File: src/rtl/fm_fb_ctrl.sv
// fm_fb_ctrl: op1 self-feedback controller for the FM operator pipeline.
// Ports: clk, rst_n; req_* in, mod_* out; res_* writeback in; ram_* history RAM port; init_done.
module fm_fb_ctrl #(
    parameter int NUM_CH = 32,
    parameter int OUT_W  = 13
) (
    input  logic               clk,
    input  logic               rst_n,
    input  logic               req_valid,
    output logic               req_ready,
    input  logic [4:0]         req_ch,
    input  logic [2:0]         req_fb,
    output logic               mod_valid,
    output logic [4:0]         mod_ch,
    output logic [9:0]         mod_out,
    input  logic               res_valid,
    output logic               res_ready,
    input  logic [4:0]         res_ch,
    input  logic [OUT_W-1:0]   res_data,
    output logic [4:0]         ram_idx,
    output logic [2*OUT_W-1:0] ram_wrdata,
    output logic               ram_wren,
    input  logic [2*OUT_W-1:0] ram_rddata,
    output logic               init_done
);

    typedef enum logic [1:0] {
        INIT,
        IDLE,
        WB
    } state_t;

    localparam logic [4:0] LAST = 5'(NUM_CH - 1);

    state_t             state;
    logic [4:0]         cnt;
    logic [4:0]         wb_ch;
    logic [OUT_W-1:0]   wb_new;
    logic [OUT_W-1:0]   wb_old;

    logic [OUT_W-1:0]   h1;
    logic [OUT_W-1:0]   h0;
    logic signed [OUT_W:0] sum;
    logic [3:0]         sh;
    logic [9:0]         mod_next;

    assign h1 = ram_rddata[2*OUT_W-1:OUT_W];
    assign h0 = ram_rddata[OUT_W-1:0];

    // One extra bit holds the sum of two sign-extended samples exactly.
    assign sum = {h1[OUT_W-1], h1} + {h0[OUT_W-1], h0};
    assign sh  = 4'd9 - {1'b0, req_fb};

    // Low 10 bits of the arithmetic shift: phase wraps mod 1024.
    assign mod_next = (req_fb == 3'd0) ? 10'd0 : 10'(sum >>> sh);

    always_comb begin
        ram_idx    = '0;
        ram_wrdata = '0;
        ram_wren   = 1'b0;
        req_ready  = 1'b0;
        res_ready  = 1'b0;
        unique case (state)
            INIT: begin
                ram_idx  = cnt;
                ram_wren = 1'b1;
            end
            IDLE: begin
                // Writeback wins; a same-cycle request waits out the WB.
                if (res_valid) begin
                    res_ready = 1'b1;
                    ram_idx   = res_ch;
                end else begin
                    req_ready = 1'b1;
                    if (req_valid) ram_idx = req_ch;
                end
            end
            WB: begin
                ram_idx    = wb_ch;
                ram_wren   = 1'b1;
                ram_wrdata = {wb_new, wb_old};
            end
            default: ;
        endcase
    end

    always_ff @(posedge clk or negedge rst_n) begin
        if (!rst_n) begin
            state     <= INIT;
            cnt       <= '0;
            wb_ch     <= '0;
            wb_new    <= '0;
            wb_old    <= '0;
            mod_valid <= 1'b0;
            mod_ch    <= '0;
            mod_out   <= '0;
            init_done <= 1'b0;
        end else begin
            mod_valid <= 1'b0;
            unique case (state)
                INIT: begin
                    cnt <= cnt + 5'd1;
                    if (cnt == LAST) begin
                        init_done <= 1'b1;
                        state     <= IDLE;
                    end
                end
                IDLE: begin
                    if (res_valid) begin
                        // Newest sample becomes h1, previous h1 shifts to h0.
                        wb_ch  <= res_ch;
                        wb_new <= res_data;
                        wb_old <= h1;
                        state  <= WB;
                    end else if (req_valid) begin
                        mod_valid <= 1'b1;
                        mod_ch    <= req_ch;
                        mod_out   <= mod_next;
                    end
                end
                WB: state <= IDLE;
                default: state <= INIT;
            endcase
        end
    end

endmodule

File: config.mk
export PLATFORM = asap7
export DESIGN_NAME = fm_fb_ctrl
export DESIGN_NICKNAME = d
export VERILOG_FILES = /design/src/rtl/fm_fb_ctrl.sv
export SDC_FILE = /design/constraint.sdc
export NUM_CORES = 1
export LEC_CHECK = 0
export BUFFER_PORTS_ARGS = -buffer_cell BUFx4_ASAP7_75t_R
export CAP_MARGIN = 15
export CORE_UTILIZATION = 50
export CORNER = BC
export CTS_CLUSTER_SIZE = 24
export DETAILED_ROUTE_END_ITERATION = 12
export MAX_ROUTING_LAYER = M5
export PLACE_DENSITY_LB_ADDON = 0.08
export SLEW_MARGIN = 20
export SYNTH_ARGS = -nofsm -noshare
export SYNTH_HDL_FRONTEND = slang
export SYNTH_SLANG_ARGS = --single-unit
File: constraint.sdc
# times in ps, capacitances in fF
create_clock -name clk -period 350 [get_ports clk]
set_clock_uncertainty 20 [all_clocks]
set_input_delay 17.5 -clock clk [delete_from_list [all_inputs] [get_ports clk]]
set_output_delay 17.5 -clock clk [all_outputs]
set_load 5 [all_outputs]
# After elaboration in Yosys (flattened, before gate mapping)
# Cells that the tools add are included.
# word_totals
register_bits,55
output_inout_bits,51
inputBits,56
ram_bits,0
latch_bits,0
mem_count,0
rom_bits,0
elab_cells,42
# op_classes
shifts,1
n_eq_ne,5
div,0
addsub,3
muxes,16
order_cmp,0
bitwise,1
n_reduce_logical,7
multipliers,0
# op_table
op,n
$mux W26,1
$pmux W5 S3,1
$add A13 B13 Y14,1
$sshr A14 B4 Y10,1
$mux W10,1
$mux W5,2
$mux W1,8
$pmux W2 S3,1
$reduce_and A2 Y1,3
$add A5 B1 Y5 const B,1
$eq A5 B5 Y1 const B,1
$mux W2,2
$ne A2 B2 Y1 const B,2
$sub A4 B3 Y4 const A,1
$logic_not A3 Y1,1
$reduce_and A3 Y1,1
$eq A2 B1 Y1 const B,1
$eq A2 B2 Y1 const B,1
$logic_not A2 Y1,1
$reduce_or A2 Y1,1
$not A1 Y1,1

# Logic depth before layout (Yosys ltp)
# logic_depth
depth_word,3
ltp_mapped,15
ltp_nobuf,15

# Worst setup path after synthesis
# Ideal clock, no wire load.
# synth_path
path_kind,input-to-reg
from,in ram_rddata[0]
to,reg mod_out[6]
stages,15
arrival_time_ps,305.5
setup_time_ps,14.7
required_time_ps,315.3
slack_ps,9.8
n_path_buf,0
path_cell_list,AND2x2 > FAx1 > INVx1 > MAJx2 > AOI221x1 > OR2x2 > OAI21x1 > MAJx2 > MAJx2 > FAx1 > NOR2x1 > AO21x1 > OA21x2 > OA211x2 > OA31x2
# synth_via
elab_chain_cells,3
# synth_lines
element,line,rtl
from (decl),23,"input logic [2*OUT_W-1:0] ram_rddata,"
$add A13 B13 Y14,51,"assign sum = {h1[OUT_W-1], h1} + {h0[OUT_W-1], h0};"
$sshr A14 B4 Y10,55,assign mod_next = (req_fb == 3'd0) ? 10'd0 : 10'(sum >>> sh);
$mux W10,55,
to (signal assigned),118,mod_out <= mod_next;
to (decl),15,"output logic [9:0] mod_out,"
# Every way passes these cells.
# A chain may end at the register's enable or synchronous reset.

# Final worst setup path
# layout_path
from,reg state[0]
to,out ram_idx[0]
# layout_via
elab_chain_cells,2
elab_cells_between_ends,4
classes_between,2 x eq/ne; 1 x mux; 1 x reduce/logical
# layout_lines
element,line,rtl
from (decl),35,state_t state;
from (signal assigned),89,state <= INIT;
from (signal assigned),105,state <= IDLE;
from (signal assigned),114,state <= WB;
"$eq A2 B2 Y1, or another cell as far along",63,unique case (state)
$pmux W5 S3 *,63,
to (decl),20,"output logic [4:0] ram_idx,"
# Mark *: on every way between the ends. The rest lies on a longest branch, timed or not.

==> impl_results.md <==
* Min-Delay Path Class: in2async
* Total length of routed M4 wires at around 110 um
* Post-Route WL at between 1000 and 1500 um
* Number of register bits inferred by synthesis at 55
* Register-to-Register Path Depth at 8
* Share of flip-flops with an asynchronous set or reset after synthesis at between 90% and 100%
* TritonCTS clock tree: done
* Die height at between 10 and 15 um
* Fraction of final layout cells sized beyond drive strength 1 at between 40% and 50%
* Dpl cell area at between 70 and 80 um2
* Total buffers and inverters traversed by the critical path at 3
* Critical path fanouts, max at 12
* Average size of a mapped cell at between 0.1 and 0.15 um2
* Number of buffers added by the clock tree synthesis step at 5
* Most frequent cell on the critical path: INVx1_ASAP7_75t_R
* Launch point of the critical path: state[0]$_DFFE_PN0P_
* Cell Count, Final, Fillers Out at around 790
* Worst hold slack after final layout at between 0.2 and 0.25 ps
* Routed length per instance at ~1.7 um
* Start-to-end type of the worst setup path: reg2out
* Maximum clock rate at 3040 MHz
* Placeable core region at between 100 and 150 um2
* Endpoints failing setup at 0
* Library cell with the largest summed area after synthesis: DFFASRHQNx1_ASAP7_75t_R
* Number of buffers added on ports at 106
* Maximum number of pins on one net before global-route repair at between 50 and 60
* Leakage power at between 40 and 50 nW
* Starting density of the core at around 50%
* Antenna cells at 0
* Number of placed instances, taps included at about 660
* Maximum single-stage delay on the critical path at about 66 ps
* Top library cells by usage in the layout, fill and taps aside: 121 x BUFx2_ASAP7_75t_R, 111 x BUFx4_ASAP7_75t_R, 66 x NOR2x1_ASAP7_75t_R
* Root Buffer Master: BUFx4_ASAP7_75t_R
* Final cycle utilization of the critical path at a little over nine tenths
* Final Net Count at between 700 and 800
* Post-CTS Setup Repair Bufs at 0
* Syn Std Cell Area at ~58 um2
* Last weighted congestion value of the routability-driven placer at between 0.5 and 0.6
* Hold violation total from the final report at 0
* Wire length of the first global-routing pass at 2240 um
* CP arrival at 291 ps
* Layout fillers at roughly 560
* Power per Cell Area at between 15000 and 20000 nW/um2
* Data required, critical path at 313 ps
* DR iter-0 viols at 160
* Ordered cell list for the critical path: INVx1, AND3x1, NAND2x1, INVx1, AO221x1, BUFx4
* Number of global-route vias before repair at about 5000
* Slowest cell on the critical path: DFFASRHQNx1_ASAP7_75t_R
* Main synth FF type: DFFASRHQNx1_ASAP7_75t_R
* Tightest Pin Transition at 218 ps
* Number of stages on the worst setup path at 6
* Share of the core filled with cells in the final layout at around three quarters
* Clock latency on the worst-skew pair at about 47 ps
* M2 routed wirelength after detailed routing at roughly 490 um
* Number of maximum-capacitance violations at 0
* Worst reg2reg endpoint: mod_out[2]$_DFFE_PN0P_
* Overall Global Routing Usage at a little over an eighth
* Capturing instance or port of the critical path: ram_idx[0]
* Fin Setup TNS at 0 ps
* Largest cells by area after synthesis: DFFASRHQNx1_ASAP7_75t_R 36%, NOR2x1_ASAP7_75t_R 10%, AO21x1_ASAP7_75t_R 9.7%
* Total length of routed M3 wires at between 600 and 700 um
* Detailed Place HPWL at 938 um
* Area growth from synthesis to layout at 42.9%
* Post-route cell area at about 83 um2
* Most frequent standard cell in the layout excluding fill and tap cells: BUFx2_ASAP7_75t_R
* Setup repair after global routing missed its margin: false
* Number of levels in the clock H-tree at 2
* Overflow after GRT at 0
* Sink count of the clock tree at 55
* First-pass DRT Iterations at 4
* Peak supply drop at roughly 13000 uV
* Sequential share of the synthesized area at between 30% and 40%
* Startpoint of the worst register-to-register path: state[0]$_DFFE_PN0P_
* CTS resizes at 0
* Final min period at ~330 ps
* Final ANT Viol Nets at 0
* Placement Rows at 39
* Area fraction of the dominant cell type after synthesis at ~36%
* Buffer depth of the longest clock path at 2
* Cells after synthesis at roughly 430
* Ports placed on the boundary at between 100 and 150
* Post-route DRC at 0
* Die footprint at about 160 um2
* Nature of the critical path startpoint: flip-flop
* Per-cell via count in the routed design at 6.27
* Sort of element at the end of the critical path: primary output
* Warnings from Yosys at 1
* Max-slew violation total from the final report at 0
* Number of different library cells in the post-synthesis netlist at 37
* Setup slack on the worst flop-to-flop path at 56 ps
* Gate family responsible for the most delay along the worst path: buffers and inverters
* Die extent in x at 12.8 um
* Run status: complete, no violations
* Uppermost layer routed: M5
* Clk pin slew, worst setup/hold paths at roughly 26 ps
* Total number of vias at 4932
* Worst slew margin relative to its limit at between 30% and 40%
[where the power goes]
part           switching [W]  internal (W)
sequential         0.0000916      0.000394
clock              0.0000858     0.0000596
combinational       0.000405      0.000463
[Yosys cell counts (4+ instances only)]
cell,n
AND2x2_ASAP7_75t_R,28
AND3x1_ASAP7_75t_R,18
AO21x1_ASAP7_75t_R,64
AO221x1_ASAP7_75t_R,13
BUFx2_ASAP7_75t_R,21
DFFASRHQNx1_ASAP7_75t_R,55
INVx1_ASAP7_75t_R,37
MAJx2_ASAP7_75t_R,8
NAND2x1_ASAP7_75t_R,19
NOR2x1_ASAP7_75t_R,66
OA211x2_ASAP7_75t_R,7
OA21x2_ASAP7_75t_R,7
OA22x2_ASAP7_75t_R,5
OA31x2_ASAP7_75t_R,4
OAI21x1_ASAP7_75t_R,7
OR2x2_ASAP7_75t_R,11
OR3x1_ASAP7_75t_R,10
XNOR2x2_ASAP7_75t_R,14
XOR2x2_ASAP7_75t_R,11
[per-layer routing]
| layer | up-vias | GRT usage, % |
|---|---|---|
| M1 | 1961 | - |
| M2 | 2639 | 22.9 |
| M3 | 271 | 21.6 |
| M4 | 61 | 2.94 |
| M5 | 0 | 2.56 |
| M6 | 0 | - |
| M7 | - | - |
[sequential cells by signal (all words and copies together) (netlist names)]
signal,count
mod_ch,5
state,2
wb_new,13
cnt,5
mod_out,10
init_done,1
mod_valid,1
wb_old,13
wb_ch,5
[area by class of cell]
cell class / count / area, um2 / share of cell area (%)
Timing Repair Buffer: 238 / 20.7 / 25.0
Clock inverter: 2 / 0.437 / 0.529
Clock buffer: 6 / 0.744 / 0.900
Tap cell: 78 / 2.27 / 2.75
Tie cell: 55 / 2.41 / 2.91
Sequential cell: 55 / 20.8 / 25.2
Inverter: 37 / 1.62 / 1.96
Multi-Input combinational cell: 316 / 33.6 / 40.7
[worst register-to-register path: stages (launching register included)]
cell	delay, ps
DFFASRHQNx1_ASAP7_75t_R	66
INVx1_ASAP7_75t_R	29
AND3x1_ASAP7_75t_R	40
NAND2x1_ASAP7_75t_R	21
INVx1_ASAP7_75t_R	28
OA31x2_ASAP7_75t_R	33
OA221x2_ASAP7_75t_R	19
AOI22x1_ASAP7_75t_R	11
BUFx2_ASAP7_75t_R	15
[repair_timing]
action	in CTS	in global routing
hold endpoints to repair	100	0
hold buffers	121	0
setup endpoints to repair	0	0
[how the worst min path moves through the flow]
stage | startpoint | to | slack, ps | cells past startpoint
floorplan | rst_n | cnt[0]$_DFFE_PN0P_ | -19 | 0
global placement | res_valid | state[1]$_DFFE_PN0P_ | 17 | 2
detailed placement | res_valid | state[1]$_DFFE_PN0P_ | 18 | 2
CTS | res_data[6] | wb_new[6]$_DFFE_PN0P_ | 2 | 5
global route | res_data[12] | wb_new[12]$_DFFE_PN0P_ | 0.9 | 5
finish | rst_n | wb_old[8]$_DFFE_PN0P_ | 0.2 | 3
[cells by family after synthesis]
group                      share of synthesized area [%]
AOI/OAI and AO/OA                                   25.1
buffers and inverters                               5.75
and+or+nand+nor                                     23.5
other                                             0.0756
DFF                                                 36.0
xor gates and xnor gates                            6.93
adders and majority gates                           2.52
[through the flow]
step                setup WS (ps)  total power [W]
finish                       21.1          0.00150
global placement            -4.62          0.00124
detailed placement          -10.3          0.00124
global route                 12.2          0.00155
CTS                          23.3          0.00150
floorplan                    9.80          0.00105
Note: power is estimated with default switching activity, not from simulation.
